`config.mk`:
```
export PLATFORM = asap7
export DESIGN_NAME = muldiv_ctrl
export DESIGN_NICKNAME = d
export VERILOG_FILES = /design/src/rtl/muldiv_ctrl.sv
export SDC_FILE = /design/constraint.sdc
export NUM_CORES = 1
export LEC_CHECK = 0
export ABC_AREA = 1
export BUFFER_PORTS_ARGS = -buffer_cell BUFx2_ASAP7_75t_R
export CELL_PAD_IN_SITES_DETAIL_PLACEMENT = 1
export CELL_PAD_IN_SITES_GLOBAL_PLACEMENT = 1
export CORE_MARGIN = 1
export CORE_UTILIZATION = 45
export CORNER = TC
export DETAILED_ROUTE_END_ITERATION = 6
export PLACE_DENSITY_LB_ADDON = 0.25
export SLEW_MARGIN = 10
export SYNTH_ARGS = -nofsm -noshare
export SYNTH_HDL_FRONTEND = slang
export SYNTH_SLANG_ARGS = --single-unit
```
`constraint.sdc`:
```
# times in ps, capacitances in fF
create_clock -name sys_clock_i -period 690 [get_ports sys_clock_i]
set_clock_uncertainty 5 [all_clocks]
set_input_delay 172.5 -clock sys_clock_i [delete_from_list [all_inputs] [get_ports sys_clock_i]]
set_output_delay 172.5 -clock sys_clock_i [all_outputs]
set_load 1 [all_outputs]
```
`src/rtl/muldiv_ctrl.sv`:
```
// HI/LO owner and ABP initiator for the multiplier and divider units.
// Dispatches MULT/MULTU/DIV/DIVU, handles MTHI/MTLO and divide-by-zero locally, and times out lost acks.
module muldiv_ctrl #(
  parameter int unsigned TIMEOUT = 64,
  parameter int unsigned CNT_W   = 7
) (
  input  logic        sys_clock_i,
  input  logic        sys_reset_i,
  input  logic        op_valid_i,
  input  logic [2:0]  op_i,
  input  logic [31:0] a_i,
  input  logic [31:0] b_i,
  output logic        op_ready_o,
  output logic [31:0] hi_o,
  output logic [31:0] lo_o,
  output logic        done_o,
  output logic        err_o,
  output logic [31:0] mul_a_o,
  output logic [31:0] mul_b_o,
  output logic        mul_signed_o,
  output logic        mul_req_o,
  input  logic        mul_ack_i,
  input  logic [63:0] mul_product_i,
  output logic [31:0] div_a_o,
  output logic [31:0] div_b_o,
  output logic        div_signed_o,
  output logic        div_req_o,
  input  logic        div_ack_i,
  input  logic [31:0] div_quotient_i,
  input  logic [31:0] div_remainder_i
);

  typedef enum logic [1:0] {IDLE, MUL_WAIT, DIV_WAIT, DRAIN} state_t;

  localparam logic [CNT_W-1:0] TIMEOUT_C = CNT_W'(TIMEOUT);

  state_t           state_q, state_d;
  logic             ready_q;
  logic [CNT_W-1:0] cnt_q;
  logic             accept;
  logic             mul_idle, div_idle;
  logic             start_mul, start_div, div_zero, wr_hi, wr_lo;
  logic             cap_mul, cap_div, time_out;

  assign accept     = op_valid_i && ready_q;
  assign mul_idle   = (mul_ack_i == mul_req_o);
  assign div_idle   = (div_ack_i == div_req_o);
  assign op_ready_o = ready_q;

  always_comb begin
    state_d   = state_q;
    start_mul = 1'b0;
    start_div = 1'b0;
    div_zero  = 1'b0;
    wr_hi     = 1'b0;
    wr_lo     = 1'b0;
    cap_mul   = 1'b0;
    cap_div   = 1'b0;
    time_out  = 1'b0;
    case (state_q)
      IDLE: begin
        if (accept) begin
          case (op_i)
            3'b000, 3'b001: begin
              start_mul = 1'b1;
              state_d   = MUL_WAIT;
            end
            3'b010, 3'b011: begin
              if (b_i == '0) begin
                div_zero = 1'b1;
              end else begin
                start_div = 1'b1;
                state_d   = DIV_WAIT;
              end
            end
            3'b100:  wr_hi = 1'b1;
            3'b101:  wr_lo = 1'b1;
            default: ;
          endcase
        end
      end
      // An ack arriving in the timeout cycle is taken as a normal completion.
      MUL_WAIT: begin
        if (mul_idle) begin
          cap_mul = 1'b1;
          state_d = IDLE;
        end else if (cnt_q == TIMEOUT_C) begin
          time_out = 1'b1;
          state_d  = DRAIN;
        end
      end
      DIV_WAIT: begin
        if (div_idle) begin
          cap_div = 1'b1;
          state_d = IDLE;
        end else if (cnt_q == TIMEOUT_C) begin
          time_out = 1'b1;
          state_d  = DRAIN;
        end
      end
      DRAIN: begin
        if (mul_idle && div_idle) state_d = IDLE;
      end
      default: state_d = IDLE;
    endcase
  end

  always_ff @(posedge sys_clock_i or negedge sys_reset_i) begin
    if (!sys_reset_i) begin
      state_q      <= IDLE;
      ready_q      <= 1'b0;
      cnt_q        <= '0;
      hi_o         <= '0;
      lo_o         <= '0;
      done_o       <= 1'b0;
      err_o        <= 1'b0;
      mul_a_o      <= '0;
      mul_b_o      <= '0;
      mul_signed_o <= 1'b0;
      mul_req_o    <= 1'b0;
      div_a_o      <= '0;
      div_b_o      <= '0;
      div_signed_o <= 1'b0;
      div_req_o    <= 1'b0;
    end else begin
      state_q <= state_d;
      ready_q <= (state_d == IDLE);
      done_o  <= cap_mul || cap_div || div_zero;

      if (accept) begin
        err_o <= 1'b0;
        cnt_q <= '0;
      end else begin
        if (time_out) err_o <= 1'b1;
        if (state_q == MUL_WAIT || state_q == DIV_WAIT) cnt_q <= cnt_q + CNT_W'(1);
      end

      if (start_mul) begin
        mul_a_o      <= a_i;
        mul_b_o      <= b_i;
        mul_signed_o <= ~op_i[0];
        mul_req_o    <= ~mul_req_o;
      end
      if (start_div) begin
        div_a_o      <= a_i;
        div_b_o      <= b_i;
        div_signed_o <= ~op_i[0];
        div_req_o    <= ~div_req_o;
      end

      if (cap_mul) begin
        hi_o <= mul_product_i[63:32];
        lo_o <= mul_product_i[31:0];
      end
      if (cap_div) begin
        hi_o <= div_remainder_i;
        lo_o <= div_quotient_i;
      end
      if (div_zero) begin
        hi_o <= a_i;
        lo_o <= '1;
      end
      if (wr_hi) hi_o <= a_i;
      if (wr_lo) lo_o <= a_i;
    end
  end

endmodule

```
; After elaboration in Yosys (flattened, before gate mapping)
; Cells that the tools add are included.
[word_totals]
register_bits = 208
inputBits = 200
word_cells = 90
[classes]
add_sub_neg = 1
n_eq_ne = 11
mux = 45
bitwise_logic = 3
reduce_logical = 15
[ops]
columns = operator, count
row1 = 32-bit two-way mux, 8
row2 = 32-bit zero test, 1
row3 = 1-bit two-way mux, 26
row4 = 7-bit two-way mux, 2
row5 = 2-bit two-way mux, 6
row6 = 2-bit one-hot mux with 4 select lines, 1
row7 = 4-bit nonzero test, 2
row8 = 7-bit by 1-bit adder with 7-bit output (second input constant), 1
row9 = 7-bit == test (second input constant), 1
row10 = 3-bit by 2-bit == test with 1-bit output (second input constant), 2
row11 = 3-bit == test (second input constant), 2
row12 = 2-bit == test (second input constant), 2
row13 = 2-bit zero test, 2
row14 = 2-bit one-hot mux with 2 select lines, 1
row15 = 2-bit nonzero test, 2
row16 = 2-bit OR reduction, 2
row17 = 3-bit by 1-bit == test with 1-bit output (second input constant), 1
row18 = 3-bit zero test, 1
row19 = 1-bit logical OR, 3
row20 = 1-bit inverter, 3
row21 = 1-bit == test, 2
row22 = 2-bit by 1-bit == test with 1-bit output (second input constant), 1
row23 = 1-bit logical AND, 2
row24 = 1-bit one-hot mux with 2 select lines, 1

; Logic depth before layout (Yosys ltp)
; Gate-level depths: netlist of run 1.
[logic_depth]
ltp_word = 7
ltp_mapped = 11
ltp_nobuf = 9

; Least setup slack after synthesis of run 1
; Ideal clock, no wire load.
[synth_timing]
path_type = input to register
startpoint = in div_ack_i
endpoint = reg lo_o[10]
setup_ps = 25.3
t_arrival_ps = 365.2
t_required_ps = 659.7
path_slack_ps = 294.5
stages = 9
n_path_buf = 2
cell_sequence = XOR2x2 INVx1 NOR2x1 AO21x1 BUFx6f INVx4 BUFx2 NAND3x1 OAI21x1
[synth_between]
elab_chain_len = 6
elab_cells_between_ends = 7
cone_classes = 1 x eq/ne / 5 x mux / 1 x reduce/logical
[synth_rtl]
columns = element, line
row1 = start: declaration, 28  ; input logic div_ack_i,
row2 = 1-bit == test (*), 47  ; assign div_idle = (div_ack_i == div_req_o);
row3 = 1-bit two-way mux (*), 93  ; if (div_idle) begin
row4 = 1-bit two-way mux (*), 60  ; case (state_q)
row5 = 32-bit two-way mux, 155  ; if (cap_div) begin
row6 = 32-bit two-way mux, 159  ; if (div_zero) begin
row7 = 32-bit two-way mux, 164  ; if (wr_lo) lo_o <= a_i;
row8 = end signal: assignment, 153  ; lo_o <= mul_product_i[31:0];
row9 = end signal: assignment, 157  ; lo_o <= div_quotient_i;
row10 = end signal: assignment, 164
row11 = end: declaration, 15  ; output logic [31:0] lo_o,
; Mark *: on every way between the ends. The rest lies on a longest branch, timed or not.
; A chain may end at the register's enable or synchronous reset.

; Final worst setup path of run 1
[layout_timing]
startpoint = in op_valid_i
endpoint = reg mul_a_o[21]
[layout_between]
elab_chain_len = 3
[layout_rtl]
columns = element, line
row1 = start: declaration, 9  ; input logic op_valid_i,
row2 = 1-bit logical AND, 45  ; assign accept = op_valid_i && ready_q;
row3 = 1-bit two-way mux, 62  ; if (accept) begin
row4 = 1-bit two-way mux, 60
row5 = end signal: assignment, 139  ; mul_a_o <= a_i;
row6 = end: declaration, 18  ; output logic [31:0] mul_a_o,
; Every way passes these cells.

==> flow_metrics.py, run 1 <==
metrics = {
    "timing": {
        "final.setup.tns_ps": 0,
        "drv_slew": 0,
        "holdWs_ps": 51.4,
        "layout_setup_ws_ps": 232,
        "setup_viol": 0,
        "hold_viol": 0,
        "slew_headroom": 0.157,
        "final_min_period_over_clock_period": 0.664,
        "layout_min_cycle_time_ps": 458,
        "worstMarginPinSlew_ps": 270,
        "rsz0062_at_grt": "no",
        "fmax_mhz": 2180,
    },
    "placement": {
        "place_area_sq_um": 211,
        "place_ws_ps": 142,
        "dp_hpwl_mm": 3.51,
        "place_congestion": 0.556,
        "numPortBuffers": 398,
    },
    "synth": {
        "yosysWarnings": 1,
        "yosysTopAreaCell": "DFFASRHQNx1",
        "avgSynthCellArea_sq_um": 0.136,
        "synthCells": 1272,
        "yosys-top-cells-area": "DFFASRHQNx1, NOR2x1, OAI21x1",
        "yosysUniqueCellTypes": 32,
        "ys_seq_area_frac": 0.455,
        "synth_top_area_share": 0.455,
        "netlist_area_sq_um": 173,
        "ys_ff_latch": 208,
    },
    "floorplanning": {
        "row_count": 72,
        "ios": 399,
        "start_util": 0.455,
        "fp.dieArea_sq_um": 468,
        "die_x_um": 21.6,
        "dieHeight_um": 21.6,
        "core-area_sq_um": 381,
    },
    "layout": {
        "drive_gt1_frac": 0.350,
        "diodes": 0,
        "fillCellCount": 2903,
        "nNetsFinal": 2047,
        "area_growth_pct": 25.7,
        "most-common-layout-cells": "BUFx2, INVx1, DFFASRHQNx1, TIEHIx1, NOR2x1",
        "final_common_cell": "BUFx2",
        "fin_area_sq_um": 218,
    },
    "routing": {
        "wl_m4_um": 590,
        "drtPass1Iterations": 4,
        "drt_wl_total_mm": 4.70,
        "drtIter0Drc": 258,
        "m2_length_mm": 1.65,
        "viasPerCell": 6.57,
        "drc": 0,
        "route.antenna.remaining_nets": 0,
        "wl_per_cell_um": 2.35,
        "m3_length_mm": 2.13,
        "vias": 13200,
    },
    "clock_network": {
        "cts_buffer_depth": 3,
        "clk_latency_ps": 100,
        "post_cts.repair.setup_buffers": 0,
        "cts.sinks": 208,
        "cts-root-buf": "BUFx4",
        "cts_tree": "built",
        "cts_inserted_buffers": 26,
        "ctsHoldBuffers": 0,
        "clk_pin_slew_ps": 15,
        "ctsHtreeMaxLevel": 1,
        "cts_resized": 0,
    },
    "global_route": {
        "grt_use_total": 0.120,
        "grt_max_degree": 107,
        "grt_pass1_wl_mm": 7.13,
        "overflow": 0,
        "grt_pass1_vias": 13000,
    },
    "pwr": {
        "irDropWorstVdd_mv": 2.69,
        "p_leak_nw": 150,
        "power_per_cell_area_nw_per_um2": 9240,
    },
    "worst_setup_path": {
        "worstPathArrival_ps": 540,
        "path_class": "primary input to register",
        "path_max_fanout": 76,
        "required_ps": 772,
        "critPathCaptureType": "register",
        "crit_path_start_kind": "primary input",
    },
    "hold_path": {
        "hold_class": "register to register",
    },
    "run": {
        "maxCapViolations": 0,
    },
    "run_status": {
        "status": "finished, final reports clean",
    },
}
==> Yosys cell counts (all sizes together) <==
master / n
TIEHI: 1
XOR2: 4
AOI21: 3
DFFASRHQN: 208
AND3: 10
OAI22: 1
AND2: 133
NAND2: 21
OA21: 4
NAND3: 64
NOR2: 194
INV: 219
OR3: 4
AND4: 1
AO21: 167
BUF: 75
AO32: 1
OR2: 32
AOI211: 1
OAI21: 129
==> flip-flops by register name (all words and copies together) (netlist names) <==
signal	flops
div_a_o	32
div_b_o	32
hi_o	32
lo_o	32
mul_a_o	32
mul_b_o	32
cnt_q	7
state_q	2
div_req_o	1
div_signed_o	1
done_o	1
err_o	1
mul_req_o	1
mul_signed_o	1
op_ready_o	1
==> power by group <==
group	total [mW]	internal [mW]	switching, mW	leakage, nW
Combinational	1.02	0.483	0.534	106
Sequential	0.701	0.594	0.107	35.3
Clock	0.296	0.169	0.127	8.34
==> critical path, cell delays in order <==
cell and delay (ps):
BUFx2 17, NAND2x2 16, INVx2 14, AND3x4 31, AND3x1 89, BUFx10 60
NOR2x1 32, AO21x1 28
==> per-stage QoR <==
stage	instances	util	total power [mW]
after global placement	1961	0.553	1.71
final	2003	0.572	2.01
after global routing	2003	0.572	2.10
after detailed placement	1961	0.553	1.73
after floorplan	1479	-	1.43
after CTS	2001	0.570	2.03
==> per-layer routing <==
layer / vias up / GRT usage / share of wire
M3: 836 / 0.230 / 0.45
M6: 2 / 0 / 0
M5: 8 / 0.0458 / 0.070
M1: 4855 / - / -
M2: 7182 / 0.265 / 0.35
M7: - / 0 / 0
M4: 270 / 0.0540 / 0.13
==> area by class of cell <==
| class | instances | area (sq um) | share of cell area |
|---|---|---|---|
| clock buffer | 39 | 6.15 | 0.0282 |
| clock inverter | 1 | 0.0875 | 0.000401 |
| inverter | 219 | 9.71 | 0.0446 |
| multi-input combinational | 769 | 78.0 | 0.358 |
| sequential | 208 | 78.8 | 0.362 |
| tap | 144 | 4.20 | 0.0193 |
| tie | 208 | 9.10 | 0.0417 |
| timing repair buffer | 415 | 31.8 | 0.146 |
==> kinds of logic (layout without fill, tap and decap cells) <==
group	after synthesis	count (layout)	synth area share
AOI/OAI and AO/OA	306	306	0.178
xor gates and xnor gates	4	4	0.00370
buffers and inverters	294	674	0.0951
DFF	208	208	0.455
other	1	208	0.000252
and+or+nand+nor	459	459	0.268
==> final timing paths <==
kind / start / end / slack [ps] / cells past startpoint
max: op_valid_i / mul_a_o[21] / 232 / 8
min: cnt_q[6] / cnt_q[6] / 51 / 1
max reg2reg: state_q[1] / hi_o[23] / 241 / 8
min reg2reg: cnt_q[6] / cnt_q[6] / 51 / 1
max in group asynchronous: sys_reset_i / mul_b_o[28] / 403 / 4
min in group asynchronous: sys_reset_i / lo_o[16] / 68 / 1
Note: power is estimated with default switching activity, not from simulation.
==> inputs of run 2 (changes only) <==
- ABC_AREA: 1 -> 0
- CORE_UTILIZATION: 45 -> 40
- clock period: 690 -> 466 ps (I/O delays scaled with it)
==> run 2 against run 1 <==
  * Register-to-register slack got worse by 140 ps
  * First-iteration DRC count shrank 5.4%
  * Clock-buffer cell count up 7
  * Non-clock buffer count rose by 3
  * Area after synthesis fell by 13%
  * Sequential cell count did not move
  * Core utilization fell by 3.7 points
  * Cell area shrank 8.5%
  * Die area fell by 1.4%
==> flow_metrics.py, run 2 <==
metrics = {
    "run_status": {
        "status": "finished, final reports clean",
    },
    "pwr": {
        "irDropWorstVdd_mv": 3.22,
        "p_leak_nw": 143,
        "clockPowerShare": 0.176,
        "power_frac_seq": 0.347,
        "comb_power_share": 0.477,
        "power_per_cell_area_nw_per_um2": 14100,
        "swShare": 0.313,
        "switchingPower_mw": 0.880,
        "p_int_mw": 1.93,
    },
    "run": {
        "maxCapViolations": 0,
    },
    "synth": {
        "synth_flop_cell": "DFFASRHQNx1",
        "avgSynthCellArea_sq_um": 0.139,
        "synth_comb_area_leader": "simple AND/OR/NAND/NOR gates",
        "ys_ff_latch": 208,
        "synthCells": 1095,
        "synth-simple-area-share": 0.217,
        "yosysWarnings": 1,
        "async_flop_share": 1.00,
        "yosys-top-cells-area": "DFFASRHQNx1, AND2x2, AO21x1",
        "synth_most_common_cell": "AND2x2",
        "synth_top_area_share": 0.520,
        "ys_top_cells_by_count": "AND2x2, DFFASRHQNx1, INVx1",
        "synth_xor_area_frac": 0.00952,
        "yosysUniqueCellTypes": 29,
        "netlist_area_sq_um": 152,
        "ys_seq_area_frac": 0.520,
        "synth-adder-area-share": 0,
        "yosysTopAreaCell": "DFFASRHQNx1",
        "synth-compound-area-share": 0.161,
    },
    "worst_setup_path": {
        "path_max_fanout": 61,
        "crit_top_cell": "AND2x2",
        "path_delay_family": "simple AND/OR/NAND/NOR gates",
        "path_class": "register to register",
        "rr_worst_depth": 7,
        "worstPathArrival_ps": 435,
        "r2r_start": "state_q[1]",
        "required_ps": 539,
        "slowest_delay_ps": 77,
        "path_cells": "INVx1 -> AND3x1 -> BUFx6f -> AND2x2 -> AO21x1 -> AND2x2 -> AO221x2",
        "critPathCaptureType": "register",
        "crit_buf_inv": 2,
        "r2r-end": "hi_o[30]",
        "reg2reg_slack_ps": 104,
        "crit_path_start_kind": "register",
        "critPathSlowestCell": "DFFASRHQNx1",
    },
    "timing": {
        "slew_headroom": 0.467,
        "hold_viol": 0,
        "layout_min_cycle_time_ps": 362,
        "drv_slew": 0,
        "worstMarginPinSlew_ps": 170,
        "fmax_mhz": 2760,
        "final.setup.tns_ps": 0,
        "rsz0062_at_grt": "no",
        "final_min_period_over_clock_period": 0.778,
        "setup_viol": 0,
        "layout_setup_ws_ps": 104,
    },
    "clock_network": {
        "ctsHtreeMaxLevel": 1,
        "clk_pin_slew_ps": 15,
        "cts-root-buf": "BUFx4",
        "clk_latency_ps": 100,
        "ctsHoldBuffers": 0,
        "cts_resized": 0,
        "cts.sinks": 208,
        "cts_inserted_buffers": 26,
        "post_cts.repair.setup_buffers": 0,
        "cts_tree": "built",
        "cts_buffer_depth": 3,
    },
    "placement": {
        "dp_hpwl_mm": 3.41,
        "place_area_sq_um": 192,
        "place_ws_ps": 38.4,
        "place_congestion": 0.575,
        "numPortBuffers": 398,
    },
    "layout": {
        "most-common-layout-cells": "BUFx2, AND2x2, DFFASRHQNx1, TIEHIx1, INVx1",
        "fin_area_sq_um": 199,
        "area_growth_pct": 31.4,
        "drive_gt1_frac": 0.480,
        "utilization": 0.535,
        "final_common_cell": "BUFx2",
        "nNetsFinal": 1886,
        "diodes": 0,
    },
    "global_route": {
        "grt_use_total": 0.116,
        "grt_pass1_vias": 12000,
        "grt_pass1_wl_mm": 6.73,
        "grt_max_degree": 67,
        "overflow": 0,
    },
    "routing": {
        "viasPerCell": 6.63,
        "route.antenna.remaining_nets": 0,
        "vias": 12200,
        "drc": 0,
        "drt_wl_total_mm": 4.50,
        "drtIter0Drc": 244,
        "wl_per_cell_um": 2.44,
        "drtPass1Iterations": 4,
    },
    "floorplanning": {
        "dieHeight_um": 21.5,
        "die_x_um": 21.5,
        "start_util": 0.407,
        "fp.dieArea_sq_um": 461,
        "ios": 399,
        "core-area_sq_um": 373,
        "row_count": 71,
    },
    "hold_path": {
        "hold_class": "primary input to asynchronous set/reset pin",
    },
}
[run 2: cell types whose count changed after synthesis, sizes merged, moves of 13 or more]
cell   delta
NOR2    -194
AND2    +126
OAI21   -126
NAND3    -64
OR3      +40
OA211    +35
AO221    +32
OR2      -26
NAND2    +18
BUF      -13
[run 2: power by group through the flow]
stage	logic [mW]	clock network, mW	registers, mW
floorplan	0.916	0	0.972
global placement	1.33	0	0.982
detailed placement	1.35	0	0.988
CTS	1.35	0.500	0.977
global route	1.41	0.519	0.988
finish	1.34	0.495	0.976
[run 2: cell families after synthesis]
logic type | after synthesis
AOI/OAI and AO/OA | 237
xor gates and xnor gates | 9
buffers and inverters | 270
DFF | 208
other | 1
and+or+nand+nor | 370
[run 2: layer usage]
layer | GRT usage | vias up | share of wire | wire length, um
M7 | 0.00123 | - | 0.0011 | 5
M6 | 0 | 2 | 0 | 0
M5 | 0.0362 | 2 | 0.058 | 260
M4 | 0.0517 | 259 | 0.13 | 574
M3 | 0.228 | 887 | 0.46 | 2060
M2 | 0.252 | 6670 | 0.35 | 1600
M1 | - | 4426 | - | -
[run 2: worst max-delay path by stage]
| stage | from | to | slack (ps) | depth (start not counted) |
|---|---|---|---|---|
| after global routing | state_q[1] | hi_o[30] | 98 | 7 |
| after floorplan | b_i[7] | hi_o[0] | 85 | 7 |
| after global placement | b_i[28] | hi_o[18] | 40 | 8 |
| after detailed placement | b_i[28] | hi_o[16] | 38 | 8 |
| after CTS | div_req_o | lo_o[8] | 118 | 7 |
| final | state_q[1] | hi_o[30] | 104 | 7 |
[run 2: cell type report]
cell class,instances,area [sq um]
fillers,2763,173
multi-input cells,616,58.8
well taps,142,4.14
repair buffers,418,31.9
inverters,208,9.13
tie cells,208,9.10
flip-flops and latches,208,78.8
clock buffers,46,7.49
[run 2: per-stage QoR]
stage	std cells	hold slack, ps	power [mW]
2_1_floorplan	1302	66.5	1.89
3_3_place_gp	1800	67.8	2.32
3_5_place_dp	1800	69.0	2.34
4_1_cts	1846	22.4	2.83
5_1_grt	1846	15.0	2.92
6_report	1846	21.9	2.81
